## src/rtl/io_bus_pkg.sv

```systemverilog
// Shared types and constants for the CPU data/IO bus sequencer.
package io_bus_pkg;

  typedef enum logic [2:0] {
    S_IDLE,
    S_D_ACC,
    S_P_ACC,
    S_ERR,
    S_DONE
  } bus_state_t;

  localparam logic [31:0] PERI_BASE_DEF = 32'hFFFF_F000;
  localparam logic [31:0] ERR_RDATA     = 32'h0000_0000;
  localparam int unsigned PERI_OFF_W    = 12;
  localparam int unsigned TMR_W         = 8;

  // Peripheral window match on the address bits above the 4 KiB offset.
  function automatic logic peri_hit(input logic [31:PERI_OFF_W] addr_hi,
                                    input logic [31:PERI_OFF_W] base_hi);
    return addr_hi == base_hi;
  endfunction

endpackage

```

## src/rtl/bus_wait_timer.sv

```systemverilog
// Clearable up-counter with terminal-count compare, used for DRAM latency and peripheral timeout.
module bus_wait_timer
  import io_bus_pkg::*;
#(
  parameter int unsigned W = TMR_W
) (
  input  logic         clk,
  input  logic         rst,
  input  logic         clr,
  input  logic         en,
  input  logic [W-1:0] tc,
  output logic         hit
);

  logic [W-1:0] count;

  always_ff @(posedge clk or posedge rst) begin
    if (rst) begin
      count <= '0;
    end else if (clr) begin
      count <= '0;
    end else if (en) begin
      count <= count + 1'b1;
    end
  end

  assign hit = en && (count == tc);

endmodule

```

## src/rtl/io_bus_ctrl.sv

```systemverilog
// Sequences CPU data/IO accesses onto DRAM or the peripheral bus, stalling the core while in flight.
module io_bus_ctrl
  import io_bus_pkg::*;
#(
  parameter int unsigned DRAM_LAT  = 1,
  parameter int unsigned TIMEOUT   = 15,
  parameter logic [31:0] PERI_BASE = PERI_BASE_DEF,
  parameter int unsigned DRAM_AW   = 14
) (
  input  logic               cpu_clk,
  input  logic               cpu_rst,
  input  logic               cpu_rd_e,
  input  logic               cpu_wr_e,
  input  logic [31:0]        cpu_addr,
  input  logic [31:0]        cpu_wdata,
  output logic [31:0]        cpu_rdata,
  output logic               cpu_stall,
  output logic               bus_err,
  output logic [DRAM_AW-1:0] dram_addr,
  output logic [31:0]        dram_wdata,
  output logic               dram_we,
  input  logic [31:0]        dram_rdata,
  output logic [11:0]        peri_addr,
  output logic [31:0]        peri_wdata,
  output logic               peri_re,
  output logic               peri_we,
  input  logic               peri_ack,
  input  logic [31:0]        peri_rdata
);

  localparam logic [TMR_W-1:0] DRAM_TC = TMR_W'(DRAM_LAT - 1);
  localparam logic [TMR_W-1:0] PERI_TC = TMR_W'(TIMEOUT - 1);

  bus_state_t       state;
  logic             req;
  logic             wr_q;
  logic [31:0]      wdata_q;
  logic             tmr_en;
  logic             tmr_clr;
  logic             tmr_hit;
  logic             leaving;
  logic [TMR_W-1:0] tmr_tc;

  assign req = cpu_rd_e | cpu_wr_e;

  assign cpu_stall = !cpu_rst &&
                     ((state == S_IDLE && req) || state == S_D_ACC ||
                      state == S_P_ACC || state == S_ERR);

  assign dram_wdata = wdata_q;
  assign peri_wdata = wdata_q;

  // Counter restarts at zero on every entry: it is held clear outside the
  // access states and cleared on the edge that leaves one.
  always_comb begin
    leaving = 1'b0;
    tmr_en  = 1'b0;
    tmr_tc  = PERI_TC;
    if (state == S_D_ACC) begin
      tmr_en  = 1'b1;
      tmr_tc  = DRAM_TC;
      leaving = wr_q | tmr_hit;
    end else if (state == S_P_ACC) begin
      tmr_en  = 1'b1;
      leaving = peri_ack | tmr_hit;
    end
  end

  assign tmr_clr = !tmr_en | leaving;

  bus_wait_timer #(.W(TMR_W)) u_timer (
    .clk (cpu_clk),
    .rst (cpu_rst),
    .clr (tmr_clr),
    .en  (tmr_en),
    .tc  (tmr_tc),
    .hit (tmr_hit)
  );

  always_ff @(posedge cpu_clk or posedge cpu_rst) begin
    if (cpu_rst) begin
      state     <= S_IDLE;
      wr_q      <= 1'b0;
      wdata_q   <= '0;
      dram_addr <= '0;
      peri_addr <= '0;
      cpu_rdata <= '0;
      bus_err   <= 1'b0;
      dram_we   <= 1'b0;
      peri_re   <= 1'b0;
      peri_we   <= 1'b0;
    end else begin
      case (state)
        S_IDLE: begin
          if (req) begin
            wr_q      <= cpu_wr_e;
            wdata_q   <= cpu_wdata;
            dram_addr <= cpu_addr[DRAM_AW+1:2];
            peri_addr <= cpu_addr[11:0];
            if (cpu_addr[1:0] != 2'b00) begin
              state <= S_ERR;
            end else if (peri_hit(cpu_addr[31:PERI_OFF_W], PERI_BASE[31:PERI_OFF_W])) begin
              state   <= S_P_ACC;
              peri_we <= cpu_wr_e;
              peri_re <= !cpu_wr_e;
            end else begin
              state   <= S_D_ACC;
              dram_we <= cpu_wr_e;
            end
          end
        end
        S_D_ACC: begin
          if (wr_q) begin
            dram_we <= 1'b0;
            state   <= S_DONE;
          end else if (tmr_hit) begin
            cpu_rdata <= dram_rdata;
            state     <= S_DONE;
          end
        end
        S_P_ACC: begin
          // An ack arriving on the terminal count still completes normally.
          if (peri_ack) begin
            if (!wr_q) cpu_rdata <= peri_rdata;
            peri_re <= 1'b0;
            peri_we <= 1'b0;
            state   <= S_DONE;
          end else if (tmr_hit) begin
            peri_re <= 1'b0;
            peri_we <= 1'b0;
            state   <= S_ERR;
          end
        end
        S_ERR: begin
          bus_err <= 1'b1;
          if (!wr_q) cpu_rdata <= ERR_RDATA;
          state <= S_DONE;
        end
        S_DONE: begin
          state <= S_IDLE;
        end
        default: begin
          state <= S_IDLE;
        end
      endcase
    end
  end

endmodule

```

## config.mk

```make
export PLATFORM = asap7
export DESIGN_NAME = io_bus_ctrl
export DESIGN_NICKNAME = d
export VERILOG_FILES = /design/src/rtl/io_bus_pkg.sv /design/src/rtl/bus_wait_timer.sv /design/src/rtl/io_bus_ctrl.sv
export SDC_FILE = /design/constraint.sdc
export NUM_CORES = 1
export LEC_CHECK = 0
export BUFFER_PORTS_ARGS = -buffer_cell BUFx2_ASAP7_75t_R
export CAP_MARGIN = 30
export CORE_UTILIZATION = 45
export CORNER = BC
export DETAILED_ROUTE_END_ITERATION = 10
export GPL_ROUTABILITY_DRIVEN = 1
export MAX_ROUTING_LAYER = M5
export PLACE_DENSITY = 0.79
export SYNTH_ARGS = -nofsm -noshare
export SYNTH_HDL_FRONTEND = slang
export SYNTH_SLANG_ARGS = --single-unit
```

## constraint.sdc

```tcl
# times in ps, capacitances in fF
create_clock -name cpu_clk -period 270 [get_ports cpu_clk]
set_input_delay 13.5 -clock cpu_clk [delete_from_list [all_inputs] [get_ports cpu_clk]]
set_output_delay 13.5 -clock cpu_clk [all_outputs]
set_load 5 [all_outputs]
```

==> impl_metrics.ini, run 1 <==
[run_status]
status = finished, final reports clean

[synthesis]
synth_cells = 574
synth_area_leaders = DFFASRHQNx1 (48%), AO21x1 (14%), OA21x2 (11%)
synth_seq_cells = 96
yosysWarnings = 1
netlist_area_um2 = 75.39
synth_cell_types = 27
yosysSeqAreaShare_pct = 48.27
synth_top_area_share_pct = 48.27
syn_avg_cell_area_um2 = 0.1313
yosys.area.top_type = DFFASRHQNx1

[die]
die_h_um = 14.94
placementRows = 47
start_util_pct = 46.03
fp.dieW_um = 14.94
pin_count = 260
dieArea_um2 = 223.3
core-area_um2 = 163.8

[clocking]
cts_root_buf = BUFx4
cts_resized = 0
clock_path_buffers = 2
cts_sinks = 96
cts_tree = built
clkTransAtPathRegs_ps = 20
insertion_delay_ps = 48
htree_num_levels = 3
cts_buffers = 9
post-cts-setup-buffers = 0

[cells_and_area]
drive_above_1_share_pct = 54.95
mostFrequentLayoutCells = BUFx2 (469), AO21x1 (120), DFFASRHQNx1 (96), TIEHIx1 (96), INVx1 (91)
stdcell_count = 1175
area_growth_pct = 50.17
layout_commonest_cell = BUFx2
num_antenna_cells = 0
nets = 1209

[critical_path]
crit_required_ps = 305
cp-endpoint = cpu_rdata[20]$_DFFE_PP0P_
r2r-start = state[0]$_DFFE_PP0P_
endpoint_kind = flip-flop
cp.arrival_ps = 275
crit_start = state[0]$_DFFE_PP0P_
critPathKind = flip-flop to flip-flop
r2r_end = cpu_rdata[20]$_DFFE_PP0P_
cp_max_fo = 33
start_kind = flip-flop
reg2reg_depth = 5
timing.reg2reg.setup_slack_ps = 29

[detailed_routing]
first_pass_iters = 4
routed_wirelength_um = 2109
initialDrtViolationCount = 198
vias = 7278
wl_per_cell_um = 1.795
ant_nets = 0
drc = 0
routed_via_density = 6.194

[placement]
port_buffers = 259
place_inst = 949
gp_congestion = 0.6051
hpwl_um = 1377

[sta]
max_freq_ghz = 4.158
slew_headroom_pct = 43.91
final.min_clock_period_ps = 240.5
grt_setup_unrepaired = no
timing.final.crit_share_pct = 89.08
skew_ps = 2.795
worst_slew_pin_slew_ps = 179.5
finalSetupViolCount = 0
hold_viol = 0
slew_viol_final = 0
setup_tns_ps = 0

[power]
ir_drop_mv = 8.220
p_leak_nw = 55.12
power_density_nw_per_um2 = 35440

[global_routing]
grt_pass1_vias = 7032
grt_overflow_total = 0
grt_max_degree = 97
grt_usage_pct = 14.74
grt_pass1_wl_um = 3320

[job]
cap_violations = 0

[worst_hold_path]
min_path_cells = 5
hp-class = primary input to flip-flop
==> synthesized netlist by cell type <==
cell type    number
AND2x2            9
AND2x4            1
AND3x1           44
AND4x1            7
AND5x1            4
AO21x1          120
AO32x1            3
AOI21x1           2
BUFx2            75
BUFx3             3
BUFx6f            3
DFFASRHQNx1      96
INVx1            92
NAND2x1           9
NAND2x2           1
NOR2x1            2
NOR3x1            1
OA211x2           2
OA21x2           80
OAI21x1           5
OAI22x1           1
OR2x2             5
OR3x1             4
OR4x1             1
OR5x1             1
TIEHIx1           1
XOR2x2            2
==> worst min-delay path by stage <==
| stage | startpoint | end | slack (ps) |
|---|---|---|---|
| final | cpu_wr_e | dram_we$_DFFE_PP0P_ | 3 |
| after global placement | cpu_wdata[18] | dram_wdata[18]$_DFFE_PP0P_ | 30 |
| after floorplan | cpu_addr[2] | dram_addr[0]$_DFFE_PP0P_ | 18 |
| after detailed placement | cpu_wdata[18] | dram_wdata[18]$_DFFE_PP0P_ | 30 |
| after CTS | dram_rdata[15] | cpu_rdata[15]$_DFFE_PP0P_ | -9 |
| after global routing | cpu_addr[12] | dram_addr[10]$_DFFE_PP0P_ | 0.5 |
==> where the power goes <==
| part | switching [mW] | internal [mW] |
|---|---|---|
| registers | 0.0931 | 0.912 |
| logic | 1.45 | 1.19 |
| clock network | 0.181 | 0.185 |
| total | 1.73 | 2.28 |
==> through the flow <==
| step | util, % | cell area (um2) | worst slack (ps) | hold slack (ps) | power [mW] |
|---|---|---|---|---|---|
| after floorplan | - | 79.56 | 73.80 | 18.38 | 2.980 |
| after global placement | 58.52 | 95.83 | 36.18 | 29.92 | 3.367 |
| after detailed placement | 58.52 | 95.83 | 33.26 | 29.95 | 3.384 |
| after CTS | 68.41 | 112.0 | 30.00 | -9.247 | 3.981 |
| after global routing | 69.13 | 113.2 | 22.09 | 0.4778 | 4.129 |
| final | 69.13 | 113.2 | 29.49 | 3.043 | 4.012 |
==> critical path, cell delays in order, from the launching register on <==
cell and delay (ps):
DFFASRHQNx1 53, BUFx3 32, OR3x1 30, AO21x1 27
NAND2x2 42, OA21x2 30
==> per-layer routing <==
layer	global-route usage [%]	wire length, um	vias to the layer above
M6	-	0	0
M4	2.878	205	186
M2	23.27	676	3752
M7	-	0	-
M1	-	-	2761
M3	23.42	1056	579
M5	5.898	171	0
==> sequential cells by signal (all words and copies together), names as in the netlist <==
| register | count |
|---|---|
| dram_wdata | 32 |
| dram_addr | 14 |
| u_timer.count | 8 |
| cpu_rdata | 32 |
| peri_we | 1 |
| bus_err | 1 |
| wr_q | 1 |
| dram_we | 1 |
| peri_addr | 2 |
| peri_re | 1 |
| state | 3 |
==> logic make-up after synthesis <==
group | share of synthesized area (%)
other | 0.05802
XOR/XNOR | 0.4254
buffers and inverters | 13.52
AO/OA/AOI/OAI | 26.80
flip-flops | 48.27
AND/OR/NAND/NOR | 10.93
==> layout make-up <==
class,count,area [um2]
fillers,817,50.56
flip-flops and latches,96,36.39
repair buffers,477,35.01
multi-input cells,304,28.77
tie cells,96,4.199
inverters,92,4.039
well taps,94,2.741
clock buffers,13,1.852
clock inverters,3,0.2187
==> repair_timing <==
action | in CTS | in global routing
endpoints found under the setup margin | 0 | 0
hold buffers | 194 | 16
hold endpoints to repair | 95 | 46
No activity file was read; power rests on OpenSTA's default activity.
==> inputs of run 2 (changes only) <==
--- a/config.mk
+++ b/config.mk
@@ -12,7 +12,7 @@
 export DETAILED_ROUTE_END_ITERATION = 10
 export GPL_ROUTABILITY_DRIVEN = 1
 export MAX_ROUTING_LAYER = M5
-export PLACE_DENSITY = 0.79
+export PLACE_DENSITY = 0.76
 export SYNTH_ARGS = -nofsm -noshare
 export SYNTH_HDL_FRONTEND = slang
 export SYNTH_SLANG_ARGS = --single-unit
==> constraint.sdc (replaced) <==
# times in ps, capacitances in fF
create_clock -name cpu_clk -period 250 [get_ports cpu_clk]
set_input_delay 12.5 -clock cpu_clk [delete_from_list [all_inputs] [get_ports cpu_clk]]
set_output_delay 12.5 -clock cpu_clk [all_outputs]
set_load 5 [all_outputs]
==> impl_metrics.ini, run 2 (synthesis results as in run 1) <==
[detailed_routing]
initialDrtViolationCount = 178
routed_wirelength_um = 2071
top_layer = M5
wl_m3_um = 1018
dr_wl_m4_um = 209
m2Wirelength_um = 668
drc = 0
routed_via_density = 6.063
wl_per_cell_um = 1.748
first_pass_iters = 4
vias = 7185
ant_nets = 0

[critical_path]
r2r_end = cpu_rdata[21]$_DFFE_PP0P_
critPathKind = flip-flop to flip-flop
crit_required_ps = 285
start_kind = flip-flop
timing.reg2reg.setup_slack_ps = 20
endpoint_kind = flip-flop
r2r-start = state[1]$_DFFE_PP0P_
cp-endpoint = cpu_rdata[21]$_DFFE_PP0P_
reg2reg_depth = 5
cp_max_fo = 32
crit_start = state[1]$_DFFE_PP0P_
cp.arrival_ps = 265

[die]
die_h_um = 14.94
dieArea_um2 = 223.3
placementRows = 47
pin_count = 260
core-area_um2 = 163.8
fp.dieW_um = 14.94
start_util_pct = 46.03

[global_routing]
grt_pass1_wl_um = 3271
grt_overflow_total = 0
grt_max_degree = 97
grt_pass1_vias = 6997
grt_usage_pct = 14.51

[sta]
max_freq_ghz = 4.352
fin_ws_ps = 20.21
finalSetupViolCount = 0
hold_viol = 0
timing.final.crit_share_pct = 91.92
setup_tns_ps = 0
slew_viol_final = 0
final.min_clock_period_ps = 229.8
slew_headroom_pct = 34.14
worst_slew_pin_slew_ps = 210.7
skew_ps = 3.006
grt_setup_unrepaired = no

[clocking]
cts_sinks = 96
htree_num_levels = 3
cts_root_buf = BUFx4
clkTransAtPathRegs_ps = 20
clock_path_buffers = 2
cts_tree = built
cts_buffers = 9
cts_resized = 0
insertion_delay_ps = 48

[cells_and_area]
num_antenna_cells = 0
area_growth_pct = 50.69
mostFrequentLayoutCells = BUFx2 (478), AO21x1 (120), DFFASRHQNx1 (96), TIEHIx1 (96), INVx1 (91)
final_cell_area_um2 = 113.6
drive_above_1_share_pct = 55.36
multiInputGateArea_um2 = 28.77
layout_commonest_cell = BUFx2
stdcell_count = 1185
nets = 1219
ff_latch_area_um2 = 36.39
fillers = 826

[placement]
place_inst = 952
gp_congestion = 0.5975
pre_cts_slack_ps = 28.81
hpwl_um = 1389
postPlaceCellArea_um2 = 96.16
port_buffers = 259

[power]
pwr-share-clk_pct = 7.7
p_sw_mw = 1.865
combinationalPowerShare_pct = 67.1
switching_share_pct = 43.46
ir_drop_mv = 8.332
power_density_nw_per_um2 = 37770
p_total_mw = 4.291
p_leak_nw = 55.30
seqPwrFrac_pct = 25.2
p_int_mw = 2.426

[worst_hold_path]
hp-class = primary input to async pin

[run_status]
status = finished, final reports clean

[job]
cap_violations = 0
run 2: changes by cell type in the layout (fill, tap and decap cells not counted):
cell / before / now
INVx3: 3 / 2
INVx5: 0 / 1
BUFx12: 4 / 1
INVx4: 0 / 1
BUFx6f: 2 / 3
BUFx3: 6 / 8
BUFx2: 469 / 478
run 2: worst min path at each step:
stage,to,slack (ps),depth (start not counted)
2_1_floorplan,dram_addr[0]$_DFFE_PP0P_,17,1
3_3_place_gp,dram_addr[9]$_DFFE_PP0P_,29,2
3_5_place_dp,dram_addr[0]$_DFFE_PP0P_,29,2
4_1_cts,cpu_rdata[20]$_DFFE_PP0P_,-11,3
5_1_grt,peri_addr[1]$_DFFE_PP0P_,0.5,4
6_report,dram_wdata[10]$_DFFE_PP0P_,0.01,4
run 2: cell type report:
| class | count | area share, % |
|---|---|---|
| clock inverters | 4 | 0.2952 |
| flip-flops and latches | 96 | 32.03 |
| well taps | 94 | 2.413 |
| inverters | 92 | 3.555 |
| tie cells | 96 | 3.696 |
| multi-input cells | 304 | 25.32 |
| clock buffers | 12 | 1.142 |
| repair buffers | 487 | 31.55 |
run 2: power by group through the flow:
stage	logic, mW	registers, mW	clock network, mW
finish	2.88	1.08	0.331
CTS	2.85	1.08	0.334
detailed placement	2.57	1.10	0
global placement	2.56	1.09	0
global route	2.98	1.09	0.351
floorplan	2.13	1.08	0
run 2: timing repair:
action | 4_1_cts | 5_1_grt
setup buffers | 0 | 0
endpoints found under the hold margin | 104 | 18
hold buffers | 195 | 22
run 2: through the flow:
stage / hold slack, ps / util, %
2_1_floorplan: 17.38 / -
3_3_place_gp: 28.90 / 58.71
3_5_place_dp: 28.97 / 58.71
4_1_cts: -10.52 / 68.39
5_1_grt: 0.4988 / 69.37
6_report: 0.01207 / 69.37
run 2: critical path, cell delays in order (launching register included):
cell	delay, ps
DFFASRHQNx1	54
INVx1	24
AO32x1	31
AO21x1	25
NAND2x2	42
OA21x2	30
run 2: metal layers:
metal,vias up,GRT usage (%)
M2,3680,23.23
M7,-,-
M1,2781,-
M3,550,22.60
M6,0,-
M5,0,6.099
M4,174,2.808
==> inputs of run 3 (changes only) <==
==> constraint.sdc (replaced) <==
# times in ps, capacitances in fF
create_clock -name cpu_clk -period 260 [get_ports cpu_clk]
set_input_delay 13 -clock cpu_clk [delete_from_list [all_inputs] [get_ports cpu_clk]]
set_output_delay 13 -clock cpu_clk [all_outputs]
set_load 5 [all_outputs]
==> impl_metrics.ini, run 3 (synthesis results as in run 1) <==
[die]
pin_count = 260
fp.dieW_um = 14.94
die_h_um = 14.94
start_util_pct = 46.03
placementRows = 47
dieArea_um2 = 223.3
core-area_um2 = 163.8

[cells_and_area]
layout_commonest_cell = BUFx2
mostFrequentLayoutCells = BUFx2 (474), AO21x1 (120), DFFASRHQNx1 (96), TIEHIx1 (96), INVx1 (91)
nets = 1217
area_growth_pct = 50.65
fillers = 835
final_cell_area_um2 = 113.6
ff_latch_area_um2 = 36.39
multiInputGateArea_um2 = 28.77
drive_above_1_share_pct = 55.24
num_antenna_cells = 0
utilization_pct = 69.35

[sta]
slew_headroom_pct = 46.46
grt_setup_unrepaired = no
hold_ws_ps = 2.961
slew_viol_final = 0
timing.final.crit_share_pct = 88.41
skew_ps = 3.559
finalSetupViolCount = 0
fin_ws_ps = 30.13
hold_viol = 0
max_freq_ghz = 4.350
final.min_clock_period_ps = 229.9
worst_slew_pin_slew_ps = 171.3
setup_tns_ps = 0

[global_routing]
grt_pass1_vias = 7079
grt_usage_pct = 14.63
grt_overflow_total = 0
grt_max_degree = 97
grt_pass1_wl_um = 3306

[detailed_routing]
wl_per_cell_um = 1.764
ant_nets = 0
routed_via_density = 6.151
drc = 0
routed_wirelength_um = 2085
initialDrtViolationCount = 180
first_pass_iters = 4
vias = 7270

[critical_path]
critPathSlowestCell = DFFASRHQNx1
cp_max_fo = 32
crit_start = state[0]$_DFFE_PP0P_
r2r-start = state[0]$_DFFE_PP0P_
cp.arrival_ps = 265
start_kind = flip-flop
critPathKind = flip-flop to flip-flop
endpoint_kind = flip-flop
crit_required_ps = 295
critical-path-max-stage-delay_ps = 52
path_cells = BUFx3 -> OR3x1 -> AO21x1 -> NAND2x2 -> OA21x2

[power]
p_leak_nw = 55.43
ir_drop_mv = 8.029
power_density_nw_per_um2 = 36610

[clocking]
clkTransAtPathRegs_ps = 21
htree_num_levels = 3
cts_sinks = 96
insertion_delay_ps = 49
clock_path_buffers = 2
cts_buffers = 9
cts_root_buf = BUFx4
cts_tree = built

[worst_hold_path]
hp-class = primary input to flip-flop
min-delay-start = cpu_addr[12]

[placement]
gp_congestion = 0.6117
port_buffers = 259
hpwl_um = 1404
postPlaceCellArea_um2 = 96.24
pre_cts_slack_ps = 34.60

[run_status]
status = finished, final reports clean

[job]
cap_violations = 0
==> run 3: per-stage QoR <==
stage / cells / power [mW]
finish: 1182 / 4.159
CTS: 1162 / 4.124
global placement: 953 / 3.514
detailed placement: 953 / 3.532
global route: 1182 / 4.281
floorplan: 669 / 3.094
==> run 3: worst paths after layout <==
path                                                   end  slack (ps)  cells past startpoint
worst max register to register   cpu_rdata[21]$_DFFE_PP0P_          30                      5
worst max-delay path             cpu_rdata[21]$_DFFE_PP0P_          30                      5
worst min-delay path             dram_addr[10]$_DFFE_PP0P_           3                      4
max in group asynchronous       dram_wdata[25]$_DFFE_PP0P_         197                      5
min in group asynchronous        cpu_rdata[13]$_DFFE_PP0P_           6                      5
worst min register to register         dram_we$_DFFE_PP0P_          40                      1
==> run 3: final cells by class <==
type	count	share of cell area, %
Inverter	92	3.556
Tie cell	96	3.697
Multi-Input combinational cell	304	25.33
Clock inverter	3	0.2439
Clock buffer	12	1.284
Timing Repair Buffer	485	31.44
Sequential cell	96	32.04
Tap cell	94	2.413
==> run 3: timing repair <==
action	CTS	global route
endpoints found under the hold margin	100	39
setup buffers	0	0
hold buffers	194	20
gates resized for setup	0	0
==> run 3: per-layer routing <==
layer	vias to the layer above	wire length [um]	global-route usage, %
M4	174	222	3.001
M7	-	0	-
M1	2776	-	-
M3	601	1027	22.68
M6	0	0	-
M2	3719	672	23.59
M5	0	163	5.898
==> run 3: power by group <==
group | internal [mW] | switching, mW | total (mW) | leakage, nW
clock | 0.148 | 0.190 | 0.338 | 1.40
sequential | 0.947 | 0.0904 | 1.04 | 11.5
combinational | 1.26 | 1.52 | 2.78 | 42.5
total | 2.36 | 1.80 | 4.16 | 55.4
==> run 3: worst max-delay path, delay by kind of cell, from the launching register on <==
family,cells,cell delay (ps)
buf+inv,1,30
flops,1,52
simple gates,2,71
compound gates,2,56
